[config.mk]
export PLATFORM = asap7
export DESIGN_NAME = pipe_stall_ctrl_flat
export DESIGN_NICKNAME = d
export VERILOG_FILES = /design/src/rtl/pipe_stall_ctrl_if.sv /design/src/rtl/pipe_stall_ctrl.sv /design/src/flat_wrapper.sv
export SDC_FILE = /design/constraint.sdc
export NUM_CORES = 1
export LEC_CHECK = 0
export BUFFER_PORTS_ARGS = -buffer_cell BUFx2_ASAP7_75t_R
export CAP_MARGIN = 15
export CORE_AREA = 1 1 19.1 14.8
export CORNER = TC
export CTS_CLUSTER_DIAMETER = 30
export CTS_CLUSTER_SIZE = 30
export DETAILED_ROUTE_END_ITERATION = 6
export DIE_AREA = 0 0 20.1 15.8
export PLACE_DENSITY_LB_ADDON = 0.15
export SYNTH_ARGS = -nofsm -noshare
export SYNTH_HDL_FRONTEND = slang
export SYNTH_SLANG_ARGS = --single-unit
[constraint.sdc]
# times in ps, capacitances in fF
create_clock -name clk_i -period 595 [get_ports clk_i]
set_input_delay 59.5 -clock clk_i [delete_from_list [all_inputs] [get_ports clk_i]]
set_output_delay 59.5 -clock clk_i [all_outputs]
set_load 5 [all_outputs]
[src/rtl/pipe_stall_ctrl_if.sv]
// pipe_stall_ctrl_if
// Groups the hazard-control, fetch and decode signals that the front-end stall
// controller consumes, plus the pipeline-register views it produces.
//   Inputs to the controller : start_i, pc_next_i, instr_i, PC_Write,
//                              IF_ID_Write, NOP, flush_i, ctrl_i
//   Outputs from controller  : pc_o, if_id_instr_o, if_id_pc4_o, id_ex_ctrl_o,
//                              bubble_cnt_o, stall_err_o
// Modports: master drives the controller inputs (hazard unit / fetch side),
//           slave is the controller itself.
interface pipe_stall_ctrl_if #(
    parameter int unsigned CTRL_W = 8,
    parameter int unsigned CNT_W  = 16
);
    logic              start_i;
    logic [31:0]       pc_next_i;
    logic [31:0]       instr_i;
    logic              PC_Write;
    logic              IF_ID_Write;
    logic              NOP;
    logic              flush_i;
    logic [CTRL_W-1:0] ctrl_i;

    logic [31:0]       pc_o;
    logic [31:0]       if_id_instr_o;
    logic [31:0]       if_id_pc4_o;
    logic [CTRL_W-1:0] id_ex_ctrl_o;
    logic [CNT_W-1:0]  bubble_cnt_o;
    logic              stall_err_o;

    modport master (
        output start_i, pc_next_i, instr_i, PC_Write, IF_ID_Write, NOP,
               flush_i, ctrl_i,
        input  pc_o, if_id_instr_o, if_id_pc4_o, id_ex_ctrl_o,
               bubble_cnt_o, stall_err_o
    );

    modport slave (
        input  start_i, pc_next_i, instr_i, PC_Write, IF_ID_Write, NOP,
               flush_i, ctrl_i,
        output pc_o, if_id_instr_o, if_id_pc4_o, id_ex_ctrl_o,
               bubble_cnt_o, stall_err_o
    );
endinterface

[src/rtl/pipe_stall_ctrl.sv]
// pipe_stall_ctrl
// Consumer end of the load-use hazard interface. Owns the PC register, the
// IF/ID pipeline register and the control half of ID/EX, and applies the
// PC_Write / IF_ID_Write / NOP decisions of the hazard detector to them.
// Also provides branch squash of IF/ID, a saturating bubble counter and a
// sticky flag raised when a stall lasts longer than MAX_STALL cycles.
// Ports:
//   clk_i  : clock, all state updates on the rising edge
//   rst_i  : asynchronous active-low reset, clears all state
//   bus    : pipe_stall_ctrl_if.slave (see interface header for signals)
// All outputs are registered; nothing changes while start_i is low.
module pipe_stall_ctrl #(
    parameter int unsigned CTRL_W    = 8,
    parameter int unsigned CNT_W     = 16,
    parameter int unsigned MAX_STALL = 1
) (
    input  logic             clk_i,
    input  logic             rst_i,
    pipe_stall_ctrl_if.slave bus
);
    // Run counter must be able to hold MAX_STALL + 1 (its saturation value).
    localparam int unsigned      RUN_W   = $clog2(MAX_STALL + 2);
    localparam logic [RUN_W-1:0] RUN_SAT = RUN_W'(MAX_STALL + 1);
    localparam logic [RUN_W-1:0] RUN_LIM = RUN_W'(MAX_STALL);

    logic [31:0]       pc_q;
    logic [31:0]       instr_q;
    logic [31:0]       pc4_q;
    logic [CTRL_W-1:0] ctrl_q;
    logic [CNT_W-1:0]  bub_q;
    logic [RUN_W-1:0]  run_q;
    logic              err_q;

    // PC and IF/ID. A flush in a stalled ID is ignored because the branch
    // decision there is not yet valid; only a writing IF/ID can be squashed.
    always_ff @(posedge clk_i or negedge rst_i) begin
        if (!rst_i) begin
            pc_q    <= '0;
            instr_q <= '0;
            pc4_q   <= '0;
        end else if (bus.start_i) begin
            if (bus.PC_Write) begin
                pc_q <= bus.pc_next_i;
            end
            if (bus.IF_ID_Write) begin
                instr_q <= bus.flush_i ? '0 : bus.instr_i;
                pc4_q   <= pc_q + 32'd4;
            end
        end
    end

    // ID/EX control: always advances, bubble replaces the bundle with zero.
    always_ff @(posedge clk_i or negedge rst_i) begin
        if (!rst_i) begin
            ctrl_q <= '0;
        end else if (bus.start_i) begin
            ctrl_q <= bus.NOP ? '0 : bus.ctrl_i;
        end
    end

    // Bubble statistics. The run counter saturates one past the limit so it
    // can never wrap back into the legal range during a very long stall; the
    // error flag fires on the edge whose bubble makes the run exceed the limit.
    always_ff @(posedge clk_i or negedge rst_i) begin
        if (!rst_i) begin
            bub_q <= '0;
            run_q <= '0;
            err_q <= 1'b0;
        end else if (bus.start_i) begin
            if (bus.NOP) begin
                if (bub_q != '1) begin
                    bub_q <= bub_q + CNT_W'(1);
                end
                if (run_q != RUN_SAT) begin
                    run_q <= run_q + RUN_W'(1);
                end
                if (run_q >= RUN_LIM) begin
                    err_q <= 1'b1;
                end
            end else begin
                run_q <= '0;
            end
        end
    end

    assign bus.pc_o          = pc_q;
    assign bus.if_id_instr_o = instr_q;
    assign bus.if_id_pc4_o   = pc4_q;
    assign bus.id_ex_ctrl_o  = ctrl_q;
    assign bus.bubble_cnt_o  = bub_q;
    assign bus.stall_err_o   = err_q;
endmodule

[src/flat_wrapper.sv]
// flat-port wrapper written by rule: the top's interface ports become plain ports
module pipe_stall_ctrl_flat 
#(
    parameter int unsigned CTRL_W    = 8,
    parameter int unsigned CNT_W     = 16,
    parameter int unsigned MAX_STALL = 1
)
  (clk_i, rst_i, bus_start_i, bus_pc_next_i, bus_instr_i, bus_PC_Write, bus_IF_ID_Write, bus_NOP, bus_flush_i, bus_ctrl_i, bus_pc_o, bus_if_id_instr_o, bus_if_id_pc4_o, bus_id_ex_ctrl_o, bus_bubble_cnt_o, bus_stall_err_o);
  pipe_stall_ctrl_if #(.CTRL_W(CTRL_W), .CNT_W(CNT_W)) bus_i ();
  input  logic clk_i;
  input  logic rst_i;
  input wire logic [$bits(bus_i.start_i)-1:0] bus_start_i;
  input wire logic [$bits(bus_i.pc_next_i)-1:0] bus_pc_next_i;
  input wire logic [$bits(bus_i.instr_i)-1:0] bus_instr_i;
  input wire logic [$bits(bus_i.PC_Write)-1:0] bus_PC_Write;
  input wire logic [$bits(bus_i.IF_ID_Write)-1:0] bus_IF_ID_Write;
  input wire logic [$bits(bus_i.NOP)-1:0] bus_NOP;
  input wire logic [$bits(bus_i.flush_i)-1:0] bus_flush_i;
  input wire logic [$bits(bus_i.ctrl_i)-1:0] bus_ctrl_i;
  output wire logic [$bits(bus_i.pc_o)-1:0] bus_pc_o;
  output wire logic [$bits(bus_i.if_id_instr_o)-1:0] bus_if_id_instr_o;
  output wire logic [$bits(bus_i.if_id_pc4_o)-1:0] bus_if_id_pc4_o;
  output wire logic [$bits(bus_i.id_ex_ctrl_o)-1:0] bus_id_ex_ctrl_o;
  output wire logic [$bits(bus_i.bubble_cnt_o)-1:0] bus_bubble_cnt_o;
  output wire logic [$bits(bus_i.stall_err_o)-1:0] bus_stall_err_o;
  assign bus_i.start_i = bus_start_i;
  assign bus_i.pc_next_i = bus_pc_next_i;
  assign bus_i.instr_i = bus_instr_i;
  assign bus_i.PC_Write = bus_PC_Write;
  assign bus_i.IF_ID_Write = bus_IF_ID_Write;
  assign bus_i.NOP = bus_NOP;
  assign bus_i.flush_i = bus_flush_i;
  assign bus_i.ctrl_i = bus_ctrl_i;
  assign bus_pc_o = bus_i.pc_o;
  assign bus_if_id_instr_o = bus_i.if_id_instr_o;
  assign bus_if_id_pc4_o = bus_i.if_id_pc4_o;
  assign bus_id_ex_ctrl_o = bus_i.id_ex_ctrl_o;
  assign bus_bubble_cnt_o = bus_i.bubble_cnt_o;
  assign bus_stall_err_o = bus_i.stall_err_o;
  pipe_stall_ctrl #(.CTRL_W(CTRL_W), .CNT_W(CNT_W), .MAX_STALL(MAX_STALL)) u_core (.clk_i(clk_i), .rst_i(rst_i), .bus(bus_i));
endmodule
* After elaboration in Yosys (flattened, before gate mapping)
Index checks and enable logic that the tools add are counted.
** Cells by class
- Equal/unequal tests :: 3
- Muxes and demuxes :: 4
- Reductions and logical operators :: 5
- Magnitude comparators :: 1
- Add/sub/neg operators :: 3
** Operators by type and width (count)
- adder 32 x 3 -> 32 bit (second input constant) :: 1
- 2-to-1 mux 32 bit :: 1
- adder 16 x 1 -> 16 bit (second input constant) :: 1
- inequality test 16 bit (second input constant) :: 1
- 2-to-1 mux 8 bit :: 1
- AND reduction 2 bit :: 3
- AND reduction 3 bit :: 2
- 2-to-1 mux 2 bit :: 2
- adder 2 x 1 -> 2 bit (second input constant) :: 1
- greater-or-equal comparator 2 x 1 -> 1 bit (second input constant) :: 1
- inequality test 2 x 1 -> 1 bit (second input constant) :: 1
- inequality test 2 bit (second input constant) :: 1
** Storage, ports and cells
- Output and inout port bits :: 121
- Input bits :: 79
- Bits in registers :: 123
- Logic and storage cells :: 23

* Logic depth before layout (Yosys ltp)
Gate-level depths: netlist (run 1).
- Word-level depth :: 3
- Mapped depth :: 7
- Gate-level depth less buffers :: 5

* Least setup slack after synthesis (run 1)
Ideal clock, no wire load.
- Kind :: flip-flop to flip-flop
- Start :: reg u_core.pc_q[2], in the netlist u_core.bus.pc_o[2]
- End :: reg u_core.pc4_q[29], in the netlist u_core.bus.if_id_pc4_o[29]
- Arrival :: 329.3 ps
- Buffers on the path :: 1
- Setup time :: 8.5 ps
- Stages on the path, launching flop included :: 7
- Data required time :: 586.5 ps
- Period minus slack after synthesis :: 337.9 ps
- Setup slack :: 257.1 ps
- Path through :: DFFASRHQNx1 OR5x1 OR4x2 OR3x1 BUFx6f OR5x1 OA211x2
** On the way
- Cells in the longest elaborated chain, start to end :: 1
** Ends and longest elaborated chain
- start, declared :: RTL line pipe_stall_ctrl.sv:26 : logic [31:0] pc_q;
- start signal, assigned :: RTL line pipe_stall_ctrl.sv:43 : pc_q <= bus.pc_next_i;
- adder 32 x 3 -> 32 bit :: RTL line pipe_stall_ctrl.sv:47 : pc4_q <= pc_q + 32'd4;
- end signal, assigned :: RTL line pipe_stall_ctrl.sv:47
- end, declared :: RTL line pipe_stall_ctrl.sv:28 : logic [31:0] pc4_q;
No other way between the ends.
A chain may end at the register's enable or synchronous reset.

* Worst setup path after layout (run 1)
Same ends and word-level chain as after synthesis.

==> flow_metrics.py, run 1 <==
metrics = {
    "sta": {
        "setup_viol": 0,
        "holdWs_ps": -16.3,
        "relSlewSlack_pct": -48.9,
        "worst_slack_ps": 232,
        "drv_slew": 88,
        "max_freq_ghz": 2.75,
        "hold_viol": 8,
        "rsz0062_at_grt": "no",
        "period_share_pct": 61.0,
        "min_period_ps": 363,
        "setup_tns_ps": 0,
        "clock_skew_ps": 5.41,
        "tightest_slew_ps": 477,
    },
    "status": {
        "violations": "negative hold slack, max-slew violations",
        "status": "complete, but fails checks",
    },
    "grt": {
        "grt_overflow_total": 0,
        "track_usage_pct": 7.99,
        "grt_max_degree": 124,
        "grt_pass1_vias": 6036,
        "grt_first_pass_wirelength_um": 3180,
    },
    "synth": {
        "yosys-top-cells-area": "DFFASRHQNx1 54%, AO21x1 9.5%, INVx1 6.3%",
        "yosys-top-cells-count": "124 x INVx1, 123 x DFFASRHQNx1, 94 x AO21x1",
        "yosysTopAreaCellShare_pct": 53.9,
        "ys.flop_type": "DFFASRHQNx1",
        "ys_types": 26,
        "syn_inst": 604,
        "yosys_warnings": 1,
        "syn_avg_cell_area_um2": 0.143,
        "yosysMostFrequentCell": "INVx1",
        "ys_seq_area_share_pct": 53.9,
        "synth_area_leader_cell": "DFFASRHQNx1",
        "synth_seq_cells": 123,
        "netlist_area_um2": 86.5,
        "ys_async_sr_fraction_pct": 100,
    },
    "clocking": {
        "cts_htree_levels": 4,
        "path_clk_slew_ps": 16,
        "cts-root-buf": "BUFx4",
        "cts_buffer_depth": 2,
        "cts_tree": "built",
        "worstSkewPairLatency_ps": 83,
        "cts_buffers": 17,
        "numClockSinks": 123,
    },
    "detailed_routing": {
        "drt_iter0_drc": 222,
        "wl_m3_um": 883,
        "drt-m2-wl_um": 879,
        "post_drt_via_cell_ratio": 6.21,
        "wl_m4_um": 216,
        "routed_wl_um": 2080,
        "firstDrtPassIters": 4,
        "vias": 6592,
        "drc": 0,
        "ant_nets": 0,
        "wl_per_cell_um": 1.96,
    },
    "cells_and_area": {
        "syn2layout_area_growth_pct": 32.7,
        "diodes": 0,
        "drive_gt1_share_pct": 34.5,
        "nets": 1028,
    },
    "die": {
        "die_area_um2": 318,
        "coreArea_um2": 243,
        "rows": 50,
        "io_pins": 200,
        "initial_core_util_pct": 35.5,
        "die_y_um": 15.8,
        "die_width_um": 20.1,
    },
    "pwr": {
        "switching_share_pct": 36.6,
        "clkPwrFrac_pct": 34.2,
        "internal_power_w": 0.000480,
        "switching_power_w": 0.000278,
        "power_density_nw_per_um2": 6610,
        "ir_worst_vdd_v": 0.00232,
        "p_leak_nw": 75.9,
        "seq_power_share_pct": 35.6,
        "pwr-share-comb_pct": 30.2,
        "p_total_w": 0.000758,
    },
    "setup_path": {
        "crit_fanout": 7,
        "endpoint_kind": "flop",
        "crit_path_start_kind": "flop",
        "cp.required_ps": 670,
        "crit_slowest_cell": "DFFASRHQNx1",
        "path_common_cell": "OR5x1",
        "slowest_delay_ps": 85,
        "crit_type": "flop to flop",
        "cp_cell_sequence": "OR5x1 -> OR4x2 -> OR3x1 -> OR5x1 -> OA211x2",
        "arrival_ps": 438,
    },
    "hold_path": {
        "hp-class": "input port to asynchronous set/reset pin",
    },
    "flow_run": {
        "max-cap-violations": 0,
    },
    "placed_design": {
        "preCtsSetupSlack_ps": 234,
        "io_buffers": 199,
        "gp_congestion": 0.548,
        "dp_hpwl_um": 1510,
    },
}
## worst paths after layout
kind                                             start                     endpoint  slack (ps)  cells past startpoint
setup / recovery                    u_core.bus.pc_o[2]   u_core.bus.if_id_pc4_o[29]         232                      5
hold / removal                                   rst_i   u_core.bus.id_ex_ctrl_o[6]         -16                      2
min in group clk_i                      bus_instr_i[0]  u_core.bus.if_id_instr_o[0]           9                      3
max in group asynchronous                        rst_i   u_core.bus.if_id_pc4_o[17]         445                      2
hold reg to reg            u_core.bus.bubble_cnt_o[14]  u_core.bus.bubble_cnt_o[15]          56                      1
setup reg to reg                    u_core.bus.pc_o[2]   u_core.bus.if_id_pc4_o[29]         232                      5
## placed cells by master, fill, tap and decap left out, types with 2 or more instances in the layout
cell / n
AO21x1: 94
XNOR2x2: 21
NOR2x1: 39
INVx3: 2
OR2x2: 7
DFFASRHQNx1: 123
OR3x1: 21
OAI22x1: 2
OR4x1: 14
BUFx2: 230
AND3x1: 51
AND2x2: 22
OA21x2: 7
INVx6: 3
AO31x2: 3
OR5x1: 4
TIEHIx1: 123
NAND2x1: 9
BUFx6f: 2
AO22x1: 2
OA211x2: 5
OAI21x1: 17
NOR3x1: 3
INVx4: 5
BUFx3: 3
BUFx10: 19
INVx1: 124
## worst max-delay path: cells and delay by family (launching register included)
family             cells  cell delay [ps]
AOI/OAI and AO/OA      1               36
and+or+nand+nor        4              233
DFF                    1               85
## what timing repair did
item | 4_1_cts | 5_1_grt
setup buffers | 0 | 0
setup endpoints to repair | 0 | 0
hold buffers | 32 | 0
resized for setup | 0 | 0
endpoints found under the hold margin | 32 | 0
## power groups by stage
| stage | sequential (W) | clock, W | combinational [W] |
|---|---|---|---|
| 2_1_floorplan | 0.000268 | 0 | 0.000165 |
| 3_3_place_gp | 0.000274 | 0 | 0.000227 |
| 3_5_place_dp | 0.000274 | 0 | 0.000227 |
| 4_1_cts | 0.000270 | 0.000264 | 0.000231 |
| 5_1_grt | 0.000272 | 0.000272 | 0.000239 |
| 6_report | 0.000270 | 0.000259 | 0.000229 |
## registers in the layout, summed over array words and instances, names as in the netlist
signal / cells
u_core.bus.bubble_cnt_o: 16
u_core.bus.id_ex_ctrl_o: 8
u_core.bus.if_id_instr_o: 32
u_core.bus.stall_err_o: 1
u_core.run_q: 2
u_core.bus.pc_o: 32
u_core.bus.if_id_pc4_o: 32
## layout make-up
class	count	area, µm²
fillers	1368	129
flip-flops and latches	123	46.6
multi-input cells	325	32.1
repair buffers	235	17.3
inverters	124	5.42
tie cells	123	5.38
clock buffers	20	3.98
well taps	100	2.92
clock inverters	11	1.04
## per-layer routing
metal  share of wire (%)  up-vias  global-route usage (%)
M7                     0        -                       0
M6                     0        0                       0
M5                   4.9        0                    2.51
M4                    10      121                    3.47
M3                    42      421                    14.2
M2                    42     3551                    19.4
M1                     -     2499                       -
## stage by stage
stage                     instances  util (%)  area [µm²]
after floorplan                 726         -        91.9
after global placement          998      44.1         107
after detailed placement        998      44.1         107
after CTS                      1061      47.1         115
after global routing           1061      47.1         115
final                          1061      47.1         115
## kinds of logic after synthesis
group                     Yosys count  synth area share, %
AOI/OAI and AO/OA                 132                 15.1
xor gates and xnor gates           21                 3.89
buffers and inverters             155                 8.96
DFF                               123                 53.9
other                               1               0.0505
and+or+nand+nor                   172                 18.1
Power figures use the tool's default switching activity.
==> inputs of run 2 (changes only) <==
- clock period: 595 -> 310 ps (I/O delays scaled with it)
==> flow_metrics.py, run 2 (synthesis results as in run 1) <==
metrics = {
    "status": {
        "status": "finished clean",
    },
    "detailed_routing": {
        "drt_iter0_drc": 168,
        "wl_per_cell_um": 1.78,
        "wl_m4_um": 231,
        "firstDrtPassIters": 4,
        "ant_nets": 0,
        "drt-m2-wl_um": 945,
        "post_drt_via_cell_ratio": 5.93,
        "wl_m3_um": 975,
        "routed_wl_um": 2240,
        "drc": 0,
        "vias": 7456,
    },
    "sta": {
        "hold_viol": 0,
        "period_share_pct": 99.3,
        "drv_slew": 0,
        "max_freq_ghz": 3.25,
        "rsz0062_at_grt": "yes",
        "setup_viol": 0,
        "tightest_slew_ps": 169,
        "clock_skew_ps": 5.71,
        "min_period_ps": 308,
        "relSlewSlack_pct": 47.1,
    },
    "setup_path": {
        "cp.required_ps": 373,
        "path_common_cell": "OR4x1",
        "crit_slowest_cell": "DFFASRHQNx1",
        "crit_fanout": 7,
        "endpoint_kind": "flop",
        "startpoint": "u_core.bus.bubble_cnt_o[3]",
        "slowest_delay_ps": 61,
        "critPathTopFamily": "simple AND/OR/NAND/NOR gates",
        "worstRegToRegCells": 5,
        "cp_cell_sequence": "OR4x1 -> OR4x1 -> OR4x2 -> OR3x1 -> XNOR2x2",
        "arrival_ps": 371,
        "cp_num_cells": 5,
        "crit_path_end": "u_core.bus.bubble_cnt_o[14]",
        "crit_path_start_kind": "flop",
        "reg2reg_slack_ps": 2,
        "r2r_start": "u_core.bus.bubble_cnt_o[3]",
        "crit_type": "flop to flop",
        "critPathBufInv": 0,
        "worstReg2RegEnd": "u_core.bus.bubble_cnt_o[14]",
    },
    "clocking": {
        "path_clk_slew_ps": 15,
        "cts_buffers": 17,
        "worstSkewPairLatency_ps": 84,
        "cts_htree_levels": 4,
        "cts_tree": "built",
        "cts_buffer_depth": 2,
        "numClockSinks": 123,
        "cts-root-buf": "BUFx4",
    },
    "pwr": {
        "p_leak_nw": 93.0,
        "power_density_nw_per_um2": 11800,
        "ir_worst_vdd_v": 0.00347,
    },
    "grt": {
        "grt_pass1_vias": 6927,
        "grt_first_pass_wirelength_um": 3470,
        "track_usage_pct": 8.56,
        "grt_max_degree": 55,
        "grt_overflow_total": 0,
    },
    "die": {
        "coreArea_um2": 243,
        "die_y_um": 15.8,
        "initial_core_util_pct": 35.5,
        "io_pins": 200,
        "die_width_um": 20.1,
        "rows": 50,
        "die_area_um2": 318,
    },
    "placed_design": {
        "gp_congestion": 0.542,
        "dp.cells": 1045,
        "placed_area_um2": 112,
        "io_buffers": 199,
        "dp_hpwl_um": 1610,
    },
    "cells_and_area": {
        "layout_common_cells": "379 x BUFx2, 124 x INVx1, 123 x DFFASRHQNx1, 123 x TIEHIx1, 94 x AO21x1",
        "drive_gt1_share_pct": 45.9,
        "layout.cells.non_filler": 1258,
        "postLayoutCellArea_um2": 130,
        "layout_commonest_cell": "BUFx2",
        "diodes": 0,
        "syn2layout_area_growth_pct": 50.4,
        "nets": 1224,
    },
    "hold_path": {
        "holdPathStages": 4,
        "hp-class": "input port to flop",
    },
    "flow_run": {
        "max-cap-violations": 0,
    },
}
## run 2: repair_timing
action,in CTS,in global routing
pin swaps,0,7
hold endpoints to repair,110,12
hold buffers,170,10
gates resized for setup,2,1
setup buffers,0,1
endpoints found under the setup margin,3,7
## run 2: where the power goes
group	switching (W)	leakage [nW]	internal, W	total (W)
registers	0.0000390	20.7	0.000460	0.000499
clock network	0.000197	7.48	0.000312	0.000508
logic	0.000299	64.8	0.000231	0.000530
## run 2: through the flow
step | worst slack [ps] | total power (W) | util (%) | setup TNS, ps | hold slack, ps
global route | -4.31 | 0.00159 | 53.5 | -8.13 | 1.66
finish | 2.09 | 0.00154 | 53.5 | 0 | 4.83
global placement | 4.75 | 0.000993 | 45.9 | 0 | 49.2
CTS | 0.683 | 0.00155 | 53.1 | 0 | 0.291
floorplan | -26.0 | 0.000830 | - | -144 | 9.84
detailed placement | 3.73 | 0.000993 | 45.9 | 0 | 49.9
## run 2: worst min-delay path by stage
stage                      startpoint                    endpoint  slack (ps)
detailed placement              rst_i          u_core.bus.pc_o[0]          50
floorplan                       rst_i  u_core.bus.bubble_cnt_o[0]          10
CTS                 bus_pc_next_i[27]         u_core.bus.pc_o[27]         0.3
global placement                rst_i          u_core.bus.pc_o[0]          49
global route         bus_pc_next_i[2]          u_core.bus.pc_o[2]           2
finish               bus_pc_next_i[3]          u_core.bus.pc_o[3]           5
## run 2: final cells by class
type	instances	area, µm²
fillers	1379	113
clock buffers	24	4.58
clock inverters	8	0.656
inverters	124	5.42
repair buffers	431	32.4
well taps	100	2.92
flip-flops and latches	123	46.6
tie cells	123	5.38
multi-input cells	325	32.1
## run 2: routing by layer
metal	vias to the layer above	GRT usage, %	part of all wire, %
M7	-	0	0
M6	0	0	0
M5	0	2.22	3.8
M4	97	3.46	10
M3	480	15.4	44
M2	3987	21.1	42
M1	2892	-	-
## run 2: tightest hold or removal path: cells and delay by family
family                 cells  cell delay (ps)
AOI/OAI and AO/OA          1               21
buffers and inverters      3               49
==> inputs of run 3 (changes only) <==
- CTS_BUF_LIST: unset -> BUFx4_ASAP7_75t_R BUFx8_ASAP7_75t_R
- clock period: 310 -> 289 ps (I/O delays scaled with it)
==> flow_metrics.py, run 3 (synthesis results as in run 1) <==
metrics = {
    "sta": {
        "clock_skew_ps": 5.99,
        "setup_tns_ps": -78.8,
        "hold_viol": 1,
        "setup_viol": 10,
        "min_period_ps": 306,
        "relSlewSlack_pct": 52.2,
        "period_share_pct": 106,
        "max_freq_ghz": 3.27,
        "holdWs_ps": -1.43,
        "drv_slew": 0,
        "tightest_slew_ps": 153,
        "rsz0062_at_grt": "yes",
        "worst_slack_ps": -16.5,
    },
    "detailed_routing": {
        "post_drt_via_cell_ratio": 5.93,
        "wl_m3_um": 1040,
        "ant_nets": 0,
        "routed_wl_um": 2240,
        "vias": 7563,
        "firstDrtPassIters": 4,
        "drc": 0,
        "drt-m2-wl_um": 907,
        "drt_iter0_drc": 224,
        "wl_per_cell_um": 1.76,
        "wl_m4_um": 198,
    },
    "setup_path": {
        "critPathTopFamily": "simple AND/OR/NAND/NOR gates",
        "crit_slowest_cell": "DFFASRHQNx1",
        "crit_path_start_kind": "flop",
        "endpoint_kind": "flop",
        "critPathBufInv": 1,
        "crit_type": "flop to flop",
        "cp.required_ps": 348,
        "arrival_ps": 364,
        "crit_fanout": 4,
        "cp_cell_sequence": "OR5x1 -> OR4x2 -> OR3x1 -> BUFx6f -> XNOR2x2 -> AO21x1",
        "slowest_delay_ps": 60,
    },
    "cells_and_area": {
        "layout_commonest_cell": "BUFx2",
        "n_fill_cell": 1310,
        "multi_input_area_um2": 32.2,
        "postLayoutCellArea_um2": 132,
        "diodes": 0,
        "nets": 1243,
        "layout_common_cells": "373 x BUFx2, 124 x INVx1, 123 x DFFASRHQNx1, 123 x TIEHIx1, 94 x AO21x1",
        "layout.cells.non_filler": 1276,
        "drive_gt1_share_pct": 46.9,
        "register_area_um2": 46.6,
        "syn2layout_area_growth_pct": 52.0,
    },
    "clocking": {
        "worstSkewPairLatency_ps": 80,
        "cts_tree": "built",
        "cts_buffer_depth": 2,
        "numClockSinks": 123,
        "path_clk_slew_ps": 16,
        "cts-root-buf": "BUFx4",
        "cts_buffers": 17,
        "cts_htree_levels": 4,
    },
    "die": {
        "die_area_um2": 318,
        "io_pins": 200,
        "initial_core_util_pct": 35.5,
        "die_y_um": 15.8,
        "rows": 50,
        "die_width_um": 20.1,
        "coreArea_um2": 243,
    },
    "pwr": {
        "power_density_nw_per_um2": 11900,
        "ir_worst_vdd_v": 0.00398,
        "p_leak_nw": 95.9,
    },
    "placed_design": {
        "io_buffers": 199,
        "dp.cells": 1061,
        "placed_area_um2": 114,
        "gp_congestion": 0.573,
        "dp_hpwl_um": 1590,
        "preCtsSetupSlack_ps": -17.7,
    },
    "hold_path": {
        "hp-class": "input port to asynchronous set/reset pin",
    },
    "status": {
        "status": "complete, but fails checks",
        "violations": "negative hold slack, negative setup slack",
    },
    "grt": {
        "grt_first_pass_wirelength_um": 3470,
        "grt_max_degree": 52,
        "grt_pass1_vias": 6954,
        "track_usage_pct": 8.53,
        "grt_overflow_total": 0,
    },
    "flow_run": {
        "max-cap-violations": 0,
    },
}
run 3: cell count changes in the layout (fill, tap and decap cells not counted), sizes merged:
cell,previous run,this run
BUF,455,474
INV,132,131
run 3: area by class of cell:
cell class / instances / share of cell area [%]
timing repair buffer: 450 / 26.3
clock buffer: 24 / 2.92
multi-input combinational: 325 / 24.5
sequential: 123 / 35.5
clock inverter: 7 / 0.377
inverter: 124 / 4.12
tie: 123 / 4.09
tap: 100 / 2.22
run 3: repair_timing:
item                                    4_1_cts  5_1_grt
endpoints found under the hold margin       107       33
setup buffers                                 4        5
pin swaps                                    16        3
endpoints found under the setup margin       15       18
resized for setup                             3        1
hold buffers                                142       33
cloned                                        0        0
run 3: metrics by stage:
| stage | power, W | utilization [%] |
|---|---|---|
| 3_3_place_gp | 0.00107 | 46.6 |
| 6_report | 0.00156 | 54.0 |
| 5_1_grt | 0.00162 | 54.0 |
| 2_1_floorplan | 0.000891 | - |
| 4_1_cts | 0.00156 | 52.8 |
| 3_5_place_dp | 0.00107 | 46.6 |
run 3: metal layers:
metal	vias up	global-route usage, %	part of all wire (%)
M5	0	2.52	4.2
M4	117	3.11	8.8
M6	0	0	0
M3	427	16.3	46
M7	-	0	0
M2	4090	20.0	40
M1	2929	-	-
run 3: path summary, 6_finish.rpt:
check | start | depth (start not counted) | end | slack [ps]
worst max register to register | u_core.bus.pc_o[3] | 6 | u_core.bus.if_id_pc4_o[27] | -17
worst min register to register | u_core.bus.if_id_pc4_o[23] | 1 | u_core.bus.if_id_pc4_o[23] | 58
worst min-delay path | rst_i | 4 | u_core.bus.pc_o[0] | -1
min in group clk_i | bus_instr_i[3] | 4 | u_core.bus.if_id_instr_o[3] | 4
worst max-delay path | u_core.bus.pc_o[3] | 6 | u_core.bus.if_id_pc4_o[27] | -17
max in group asynchronous | rst_i | 4 | u_core.bus.if_id_instr_o[18] | 222
run 3: report_power, final:
part	switching, W	leakage [nW]	total [W]	internal [W]
combinational	0.000324	69.5	0.000579	0.000255
sequential	0.0000393	20.7	0.000532	0.000493
clock	0.000192	5.64	0.000451	0.000259
total	0.000555	95.9	0.00156	0.00101
run 3: worst reg2reg max path: stages (launching register included):
cell         delay [ps]
DFFASRHQNx1          60
OR5x1                57
OR4x2                52
OR3x1                45
BUFx6f               26
XNOR2x2              27
AO21x1               18
